**config.mk**
```make
export PLATFORM = asap7
export DESIGN_NAME = lock_sequencer_flat
export DESIGN_NICKNAME = d
export VERILOG_FILES = /design/src/rtl/lock_sequencer_if.sv /design/src/rtl/lock_sequencer.sv /design/src/flat_wrapper.sv
export SDC_FILE = /design/constraint.sdc
export NUM_CORES = 1
export LEC_CHECK = 0
export BUFFER_PORTS_ARGS = -buffer_cell BUFx2_ASAP7_75t_R
export CORE_ASPECT_RATIO = 1.1
export CORE_UTILIZATION = 30
export CORNER = TC
export DETAILED_ROUTE_END_ITERATION = 10
export SYNTH_ARGS = -nofsm -noshare
export SYNTH_HDL_FRONTEND = slang
export SYNTH_SLANG_ARGS = --single-unit
```
**constraint.sdc**
```tcl
# times in ps, capacitances in fF
create_clock -name clk -period 761 [get_ports clk]
set_clock_uncertainty 5 [all_clocks]
set_input_delay 76.1 -clock clk [delete_from_list [all_inputs] [get_ports clk]]
set_output_delay 76.1 -clock clk [all_outputs]
set_load 0.5 [all_outputs]
```
**src/rtl/lock_sequencer_if.sv**
```systemverilog
`default_nettype none
// ============================================================================
// lock_sequencer_if : button/datapath handshake bundle for lock_sequencer
// Rev 1.0
// ============================================================================
interface lock_sequencer_if #(
  parameter int DIGIT_W = 2
);
  logic               input_btn;
  logic               store_btn;
  logic               submit_btn;
  logic [DIGIT_W-1:0] digit;
  logic               cmp_done;
  logic               match;
  logic               wr_in;
  logic               wr_sys;
  logic [2:0]         wr_idx;
  logic [DIGIT_W-1:0] wr_data;
  logic               clr_in;
  logic               cmp_req;
  logic               unlock;
  logic               locked;
  logic               pw_set;
  logic [2:0]         attempts;
  logic [7:0]         sec_left;
  logic [3:0]         state;
  logic               cmp_err;

  modport slave (
    input  input_btn, store_btn, submit_btn, digit, cmp_done, match,
    output wr_in, wr_sys, wr_idx, wr_data, clr_in, cmp_req, unlock,
           locked, pw_set, attempts, sec_left, state, cmp_err
  );

  modport master (
    output input_btn, store_btn, submit_btn, digit, cmp_done, match,
    input  wr_in, wr_sys, wr_idx, wr_data, clr_in, cmp_req, unlock,
           locked, pw_set, attempts, sec_left, state, cmp_err
  );
endinterface
`default_nettype wire

```
**src/rtl/lock_sequencer.sv**
```systemverilog
`default_nettype none
// ============================================================================
// lock_sequencer : button-edge sequencer with compare handshake, lockout and unlock timer
// Rev 1.0
// ============================================================================
module lock_sequencer #(
  parameter int PW_LEN       = 4,
  parameter int DIGIT_W      = 2,
  parameter int MAX_ATTEMPTS = 3,
  parameter int TICK_DIV     = 50_000_000,
  parameter int LOCK_BASE_S  = 5,
  parameter int UNLOCK_S     = 10,
  parameter int CMP_TIMEOUT  = 16
) (
  input  wire logic        clk,
  input  wire logic        system_reset,
  lock_sequencer_if.slave  bus
);

  localparam int CNT_W   = $clog2(PW_LEN + 1);
  localparam int PRESC_W = (TICK_DIV > 1) ? $clog2(TICK_DIV) : 1;
  localparam int WAIT_W  = (CMP_TIMEOUT > 1) ? $clog2(CMP_TIMEOUT) : 1;

  localparam logic [CNT_W-1:0]   C_CNT_FULL  = CNT_W'(PW_LEN);
  localparam logic [PRESC_W-1:0] C_PRESC_MAX = PRESC_W'(TICK_DIV - 1);
  localparam logic [WAIT_W-1:0]  C_WAIT_MAX  = WAIT_W'(CMP_TIMEOUT - 1);

  typedef enum logic [3:0] {
    S_IDLE    = 4'd0,
    S_ENTER   = 4'd1,
    S_STORE   = 4'd2,
    S_COMPARE = 4'd3,
    S_FAIL    = 4'd4,
    S_UNLOCK  = 4'd5,
    S_LOCKOUT = 4'd6
  } state_t;

  state_t               state_q, state_d;
  logic [CNT_W-1:0]     cnt_q, cnt_d;
  logic [2:0]           attempts_q, attempts_d;
  logic [1:0]           lock_level_q, lock_level_d;
  logic                 pw_set_q, pw_set_d;
  logic [7:0]           sec_left_q, sec_left_d;
  logic [PRESC_W-1:0]   presc_q, presc_d;
  logic [WAIT_W-1:0]    wait_q, wait_d;
  logic [2:0]           wr_idx_q, wr_idx_d;
  logic [DIGIT_W-1:0]   wr_data_q, wr_data_d;
  logic                 wr_in_q, wr_in_d;
  logic                 wr_sys_q, wr_sys_d;
  logic                 clr_in_q, clr_in_d;
  logic                 cmp_req_q, cmp_req_d;
  logic                 cmp_err_q, cmp_err_d;
  logic                 unlock_q, unlock_d;
  logic                 locked_q, locked_d;
  logic                 input_prev_q, store_prev_q, submit_prev_q;

  logic                 submit_ev, input_ev, store_ev;
  logic                 tick, expire;
  logic [15:0]          lock_shift;
  logic [7:0]           lock_secs;

  // Only the highest-priority rising edge is acted on in any one cycle.
  assign submit_ev = bus.submit_btn & ~submit_prev_q;
  assign input_ev  = bus.input_btn  & ~input_prev_q  & ~submit_ev;
  assign store_ev  = bus.store_btn  & ~store_prev_q  & ~submit_ev & ~input_ev;

  assign lock_shift = 16'(LOCK_BASE_S) << lock_level_q;
  assign lock_secs  = (lock_shift > 16'd255) ? 8'd255 : lock_shift[7:0];

  always_comb begin
    state_d      = state_q;
    cnt_d        = cnt_q;
    attempts_d   = attempts_q;
    lock_level_d = lock_level_q;
    pw_set_d     = pw_set_q;
    sec_left_d   = sec_left_q;
    presc_d      = presc_q;
    wait_d       = '0;
    wr_idx_d     = wr_idx_q;
    wr_data_d    = wr_data_q;
    wr_in_d      = 1'b0;
    wr_sys_d     = 1'b0;
    clr_in_d     = 1'b0;
    cmp_req_d    = 1'b0;
    cmp_err_d    = 1'b0;
    tick         = (presc_q == C_PRESC_MAX);
    expire       = 1'b0;

    if (state_q == S_UNLOCK || state_q == S_LOCKOUT) begin
      if (tick) begin
        presc_d    = '0;
        sec_left_d = sec_left_q - 8'd1;
        expire     = (sec_left_q <= 8'd1);
      end else begin
        presc_d = presc_q + 1'b1;
      end
    end

    case (state_q)
      S_IDLE: begin
        if (store_ev && !pw_set_q) begin
          wr_sys_d  = 1'b1;
          wr_idx_d  = 3'd0;
          wr_data_d = bus.digit;
          cnt_d     = CNT_W'(1);
          state_d   = S_STORE;
        end else if (input_ev && pw_set_q) begin
          wr_in_d   = 1'b1;
          wr_idx_d  = 3'd0;
          wr_data_d = bus.digit;
          cnt_d     = CNT_W'(1);
          state_d   = S_ENTER;
        end
      end

      S_ENTER: begin
        if (submit_ev) begin
          if (cnt_q == C_CNT_FULL) begin
            cmp_req_d = 1'b1;
            state_d   = S_COMPARE;
          end else begin
            state_d = S_FAIL;
          end
        end else if (input_ev && cnt_q < C_CNT_FULL) begin
          wr_in_d   = 1'b1;
          wr_idx_d  = 3'(cnt_q);
          wr_data_d = bus.digit;
          cnt_d     = cnt_q + 1'b1;
        end
      end

      S_STORE: begin
        if (submit_ev) begin
          if (cnt_q == C_CNT_FULL) begin
            pw_set_d = 1'b1;
            clr_in_d = 1'b1;
            state_d  = S_IDLE;
          end
        end else if (store_ev && cnt_q < C_CNT_FULL) begin
          wr_sys_d  = 1'b1;
          wr_idx_d  = 3'(cnt_q);
          wr_data_d = bus.digit;
          cnt_d     = cnt_q + 1'b1;
        end
      end

      S_COMPARE: begin
        if (bus.cmp_done) begin
          if (bus.match) begin
            attempts_d   = 3'd0;
            lock_level_d = 2'd0;
            sec_left_d   = 8'(UNLOCK_S);
            presc_d      = '0;
            state_d      = S_UNLOCK;
          end else begin
            state_d = S_FAIL;
          end
        end else if (wait_q == C_WAIT_MAX) begin
          cmp_err_d = 1'b1;
          state_d   = S_FAIL;
        end else begin
          wait_d = wait_q + 1'b1;
        end
      end

      S_FAIL: begin
        if (({1'b0, attempts_q} + 4'd1) < 4'(MAX_ATTEMPTS)) begin
          attempts_d = attempts_q + 3'd1;
          clr_in_d   = 1'b1;
          state_d    = S_IDLE;
        end else begin
          attempts_d   = 3'd0;
          sec_left_d   = lock_secs;
          presc_d      = '0;
          lock_level_d = (lock_level_q == 2'd3) ? 2'd3 : lock_level_q + 2'd1;
          state_d      = S_LOCKOUT;
        end
      end

      S_UNLOCK: begin
        if (expire || submit_ev) begin
          clr_in_d = 1'b1;
          state_d  = S_IDLE;
        end else if (store_ev) begin
          wr_sys_d  = 1'b1;
          wr_idx_d  = 3'd0;
          wr_data_d = bus.digit;
          cnt_d     = CNT_W'(1);
          state_d   = S_STORE;
        end
      end

      S_LOCKOUT: begin
        if (expire) begin
          clr_in_d = 1'b1;
          state_d  = S_IDLE;
        end
      end

      default: state_d = S_IDLE;
    endcase

    // The countdown only has meaning while a timed state is held.
    if (state_d != S_UNLOCK && state_d != S_LOCKOUT) begin
      sec_left_d = 8'd0;
      presc_d    = '0;
    end

    unlock_d = (state_d == S_UNLOCK);
    locked_d = (state_d == S_LOCKOUT);
  end

  always_ff @(posedge clk) begin
    if (system_reset) begin
      state_q       <= S_IDLE;
      cnt_q         <= '0;
      attempts_q    <= 3'd0;
      lock_level_q  <= 2'd0;
      pw_set_q      <= 1'b0;
      sec_left_q    <= 8'd0;
      presc_q       <= '0;
      wait_q        <= '0;
      wr_idx_q      <= 3'd0;
      wr_data_q     <= '0;
      wr_in_q       <= 1'b0;
      wr_sys_q      <= 1'b0;
      clr_in_q      <= 1'b0;
      cmp_req_q     <= 1'b0;
      cmp_err_q     <= 1'b0;
      unlock_q      <= 1'b0;
      locked_q      <= 1'b0;
      // Held high so a button pressed through reset yields no edge.
      input_prev_q  <= 1'b1;
      store_prev_q  <= 1'b1;
      submit_prev_q <= 1'b1;
    end else begin
      state_q       <= state_d;
      cnt_q         <= cnt_d;
      attempts_q    <= attempts_d;
      lock_level_q  <= lock_level_d;
      pw_set_q      <= pw_set_d;
      sec_left_q    <= sec_left_d;
      presc_q       <= presc_d;
      wait_q        <= wait_d;
      wr_idx_q      <= wr_idx_d;
      wr_data_q     <= wr_data_d;
      wr_in_q       <= wr_in_d;
      wr_sys_q      <= wr_sys_d;
      clr_in_q      <= clr_in_d;
      cmp_req_q     <= cmp_req_d;
      cmp_err_q     <= cmp_err_d;
      unlock_q      <= unlock_d;
      locked_q      <= locked_d;
      input_prev_q  <= bus.input_btn;
      store_prev_q  <= bus.store_btn;
      submit_prev_q <= bus.submit_btn;
    end
  end

  assign bus.wr_in    = wr_in_q;
  assign bus.wr_sys   = wr_sys_q;
  assign bus.wr_idx   = wr_idx_q;
  assign bus.wr_data  = wr_data_q;
  assign bus.clr_in   = clr_in_q;
  assign bus.cmp_req  = cmp_req_q;
  assign bus.unlock   = unlock_q;
  assign bus.locked   = locked_q;
  assign bus.pw_set   = pw_set_q;
  assign bus.attempts = attempts_q;
  assign bus.sec_left = sec_left_q;
  assign bus.state    = state_q;
  assign bus.cmp_err  = cmp_err_q;

endmodule
`default_nettype wire

```
**src/flat_wrapper.sv**
```systemverilog
// flat-port wrapper written by rule: the top's interface ports become plain ports
module lock_sequencer_flat 
#(
  parameter int PW_LEN       = 4,
  parameter int DIGIT_W      = 2,
  parameter int MAX_ATTEMPTS = 3,
  parameter int TICK_DIV     = 50_000_000,
  parameter int LOCK_BASE_S  = 5,
  parameter int UNLOCK_S     = 10,
  parameter int CMP_TIMEOUT  = 16
)
  (clk, system_reset, bus_input_btn, bus_store_btn, bus_submit_btn, bus_digit, bus_cmp_done, bus_match, bus_wr_in, bus_wr_sys, bus_wr_idx, bus_wr_data, bus_clr_in, bus_cmp_req, bus_unlock, bus_locked, bus_pw_set, bus_attempts, bus_sec_left, bus_state, bus_cmp_err);
  lock_sequencer_if #(.DIGIT_W(DIGIT_W)) bus_i ();
  input  wire logic clk;
  input  wire logic system_reset;
  input wire logic [$bits(bus_i.input_btn)-1:0] bus_input_btn;
  input wire logic [$bits(bus_i.store_btn)-1:0] bus_store_btn;
  input wire logic [$bits(bus_i.submit_btn)-1:0] bus_submit_btn;
  input wire logic [$bits(bus_i.digit)-1:0] bus_digit;
  input wire logic [$bits(bus_i.cmp_done)-1:0] bus_cmp_done;
  input wire logic [$bits(bus_i.match)-1:0] bus_match;
  output wire logic [$bits(bus_i.wr_in)-1:0] bus_wr_in;
  output wire logic [$bits(bus_i.wr_sys)-1:0] bus_wr_sys;
  output wire logic [$bits(bus_i.wr_idx)-1:0] bus_wr_idx;
  output wire logic [$bits(bus_i.wr_data)-1:0] bus_wr_data;
  output wire logic [$bits(bus_i.clr_in)-1:0] bus_clr_in;
  output wire logic [$bits(bus_i.cmp_req)-1:0] bus_cmp_req;
  output wire logic [$bits(bus_i.unlock)-1:0] bus_unlock;
  output wire logic [$bits(bus_i.locked)-1:0] bus_locked;
  output wire logic [$bits(bus_i.pw_set)-1:0] bus_pw_set;
  output wire logic [$bits(bus_i.attempts)-1:0] bus_attempts;
  output wire logic [$bits(bus_i.sec_left)-1:0] bus_sec_left;
  output wire logic [$bits(bus_i.state)-1:0] bus_state;
  output wire logic [$bits(bus_i.cmp_err)-1:0] bus_cmp_err;
  assign bus_i.input_btn = bus_input_btn;
  assign bus_i.store_btn = bus_store_btn;
  assign bus_i.submit_btn = bus_submit_btn;
  assign bus_i.digit = bus_digit;
  assign bus_i.cmp_done = bus_cmp_done;
  assign bus_i.match = bus_match;
  assign bus_wr_in = bus_i.wr_in;
  assign bus_wr_sys = bus_i.wr_sys;
  assign bus_wr_idx = bus_i.wr_idx;
  assign bus_wr_data = bus_i.wr_data;
  assign bus_clr_in = bus_i.clr_in;
  assign bus_cmp_req = bus_i.cmp_req;
  assign bus_unlock = bus_i.unlock;
  assign bus_locked = bus_i.locked;
  assign bus_pw_set = bus_i.pw_set;
  assign bus_attempts = bus_i.attempts;
  assign bus_sec_left = bus_i.sec_left;
  assign bus_state = bus_i.state;
  assign bus_cmp_err = bus_i.cmp_err;
  lock_sequencer #(.PW_LEN(PW_LEN), .DIGIT_W(DIGIT_W), .MAX_ATTEMPTS(MAX_ATTEMPTS), .TICK_DIV(TICK_DIV), .LOCK_BASE_S(LOCK_BASE_S), .UNLOCK_S(UNLOCK_S), .CMP_TIMEOUT(CMP_TIMEOUT)) u_core (.clk(clk), .system_reset(system_reset), .bus(bus_i));
endmodule
```
==> results.json <==
{
  "final.setup.tns_ps": 0,
  "rrSetupSlack_ps": 278,
  "crit_path_end_kind": "flip-flop",
  "nets": 418,
  "first_pass_iters": 4,
  "hold_depth": 2,
  "gp_congestion": 0.535,
  "syn_to_final_growth_pct": 12.7,
  "final_cell_mix": "DFFHQNx1, INVx1, BUFx2",
  "cts_resized": 0,
  "drive_above_1_share_pct": 31.4,
  "peakVddDrop_mv": 0.956,
  "grt_pass1_vias": 3284,
  "port_buffers": 34,
  "final-setup-viol-count": 0,
  "slew_viol_final": 0,
  "syn_area_um2": 48.5,
  "rr_startpoint": "u_core.bus.state[2]",
  "hold_end": "u_core.store_prev_q",
  "maxCapViolCount": 0,
  "grt_max_degree": 35,
  "post_synth_num_cell_types": 33,
  "clk_latency_ps": 65,
  "r2r_end": "u_core.bus.sec_left[1]",
  "rows": 49,
  "max-slew-margin-rel_pct": 52.9,
  "fin_area_um2": 54.6,
  "fillers": 773,
  "drt_iter0_drc": 122,
  "diodes": 0,
  "hold_path_startpoint": "bus_store_btn",
  "worst_pin_slew_ps": 151,
  "ff2ff_path_depth": 7,
  "critPathKind": "flip-flop to flip-flop",
  "syn-mean-instance-area_um2": 0.128,
  "hold_viol_final": 0,
  "post_drt_wl_per_cell_um": 1.82,
  "htreeDepth": 3,
  "worstPathRequired_ps": 819,
  "pin_count": 37,
  "status": "finished, final reports clean",
  "fmax_mhz": 2070,
  "yosysWarnings": 1,
  "cp.arrival_ps": 541,
  "fp.dieH_um": 15.3,
  "rsz0062_at_grt": "no",
  "period_share_pct": 63.4,
  "grt_overflow": 0,
  "syn_inst": 380,
  "synthTopCellsByArea": "DFFHQNx1, AND3x1, XOR2x2, OR3x1, NAND2x1",
  "path_max_fanout": 34,
  "seq_area_frac_synth_pct": 38.5,
  "multi_input_area_um2": 26.5,
  "dp_hpwl_um": 684,
  "start_util_pct": 30.3,
  "dp.cells": 496,
  "postCtsSetupBuffers": 0,
  "grt_pass1_wl_mm": 1.53,
  "layout.area.seq_um2": 18.7,
  "clk_pin_slew_ps": 25,
  "min_period_ps": 483,
  "cts_buffer_depth": 2,
  "layout_commonest_cell": "DFFHQNx1",
  "synth_top_area_share_pct": 38.5,
  "cp-start-kind": "flip-flop",
  "ys_ff_latch": 64,
  "cts.sinks": 64,
  "hp-class": "input pin to flip-flop",
  "core-area_um2": 160,
  "cts_root_buf": "BUFx4",
  "final_cells": 512,
  "cts_tree": "done",
  "drc": 0,
  "wl_um": 932,
  "synth_top_area_cell": "DFFHQNx1",
  "viasPerCell": 6.71,
  "num_vias": 3435,
  "postCtsHoldBufs": 0,
  "placed_cell_area_um2": 52.6,
  "dieArea_um2": 217,
  "power_density_nw_per_um2": 3570,
  "postRouteAntennaNets": 0,
  "leakagePower_nw": 52.1,
  "grt_usage_pct": 5.62,
  "cts_made_buffers": 9,
  "die_w_um": 14.1
}
## worst max path at each step
stage	start	to	depth (start not counted)
after floorplan	u_core.presc_q[1]	u_core.presc_q[23]	7
final	u_core.bus.state[2]	u_core.bus.sec_left[1]	7
after CTS	u_core.bus.state[0]	u_core.bus.sec_left[1]	7
after global placement	u_core.bus.state[0]	u_core.bus.sec_left[1]	7
after detailed placement	u_core.bus.state[0]	u_core.bus.sec_left[1]	7
after global routing	u_core.bus.state[2]	u_core.bus.sec_left[1]	7
## cell type report
type | count | area share, %
clock buffer | 13 | 3.36
clock inverter | 3 | 0.400
inverter | 43 | 3.47
multi-input combinational | 254 | 48.5
sequential | 64 | 34.2
tap | 98 | 5.23
tie | 2 | 0.160
timing repair buffer | 35 | 4.70
## per-stage QoR
| stage | total power, mW | worst slack [ps] | utilization, % | hold WS (ps) |
|---|---|---|---|---|
| floorplan | 0.112 | 351 | - | 53.4 |
| global placement | 0.113 | 284 | 32.9 | 54.8 |
| detailed placement | 0.114 | 282 | 32.9 | 56.5 |
| CTS | 0.196 | 277 | 34.1 | 27.6 |
| global route | 0.200 | 259 | 34.1 | 25.3 |
| finish | 0.195 | 278 | 34.1 | 30.5 |
## cells in the mapped netlist
| cell type | count |
|---|---|
| XNOR2x1 | 2 |
| DFFHQNx1 | 64 |
| BUFx2 | 13 |
| OA21x2 | 11 |
| AOI211x1 | 2 |
| AO21x2 | 1 |
| INVx1 | 42 |
| XNOR2x2 | 10 |
| NAND2x1 | 24 |
| AO21x1 | 14 |
| OR3x1 | 26 |
| OR5x1 | 7 |
| OA33x2 | 1 |
| AND3x2 | 2 |
| OR4x2 | 1 |
| OA222x2 | 1 |
| XOR2x2 | 18 |
| INVx2 | 1 |
| OR4x1 | 16 |
| AO33x2 | 1 |
| OA22x2 | 1 |
| AOI21x1 | 4 |
| AO32x1 | 5 |
| OA211x2 | 7 |
| AND5x1 | 3 |
| AND3x1 | 34 |
| OR2x2 | 11 |
| AND4x1 | 18 |
| BUFx3 | 5 |
| OAI21x1 | 5 |
| TIELOx1 | 1 |
| AND2x2 | 13 |
| NOR2x1 | 16 |
## power breakdown
| group | switching (mW) | internal [mW] |
|---|---|---|
| Combinational | 0.00492 | 0.00359 |
| Clock | 0.0378 | 0.0480 |
| Sequential | 0.000845 | 0.0999 |
| Total | 0.0435 | 0.151 |
## routing by layer
metal  vias up  global-route usage (%)  wire (um)  share of wire, %
M4          37                    2.25         79               8.5
M6           0                       0          0                 0
M2        1844                    11.8        360                39
M7           -                       0          0                 0
M3         176                    11.0        458                49
M5           0                    2.47         34               3.6
M1        1378                       -          -                 -
## flip-flops by register name, indices dropped and copies added (netlist names)
| register | cells |
|---|---|
| u_core.presc_q | 26 |
| u_core.bus.sec_left | 8 |
| u_core.wait_q | 4 |
| u_core.bus.state | 3 |
| u_core.bus.wr_idx | 3 |
| u_core.cnt_q | 3 |
| u_core.bus.attempts | 2 |
| u_core.bus.wr_data | 2 |
| u_core.lock_level_q | 2 |
| u_core.bus.clr_in | 1 |
| u_core.bus.cmp_err | 1 |
| u_core.bus.cmp_req | 1 |
| u_core.bus.locked | 1 |
| u_core.bus.pw_set | 1 |
| u_core.bus.unlock | 1 |
| u_core.bus.wr_in | 1 |
| u_core.bus.wr_sys | 1 |
| u_core.input_prev_q | 1 |
| u_core.store_prev_q | 1 |
| u_core.submit_prev_q | 1 |
## logic make-up after synthesis
logic type / count (synthesis) / share of synthesized area, %
AOI/OAI and AO/OA: 53 / 12.1
and+or+nand+nor: 171 / 32.6
xor gates and xnor gates: 30 / 9.98
other: 1 / 0.0902
DFF: 64 / 38.5
buffers and inverters: 61 / 6.76
## critical path: stages (launching register included)
cell      delay (ps)
DFFHQNx1         110
INVx2             46
NAND2x1           26
OR5x1             81
OA211x2           53
AND2x2            25
AO21x2            64
OA211x2           66
Power figures use the tool's default switching activity.
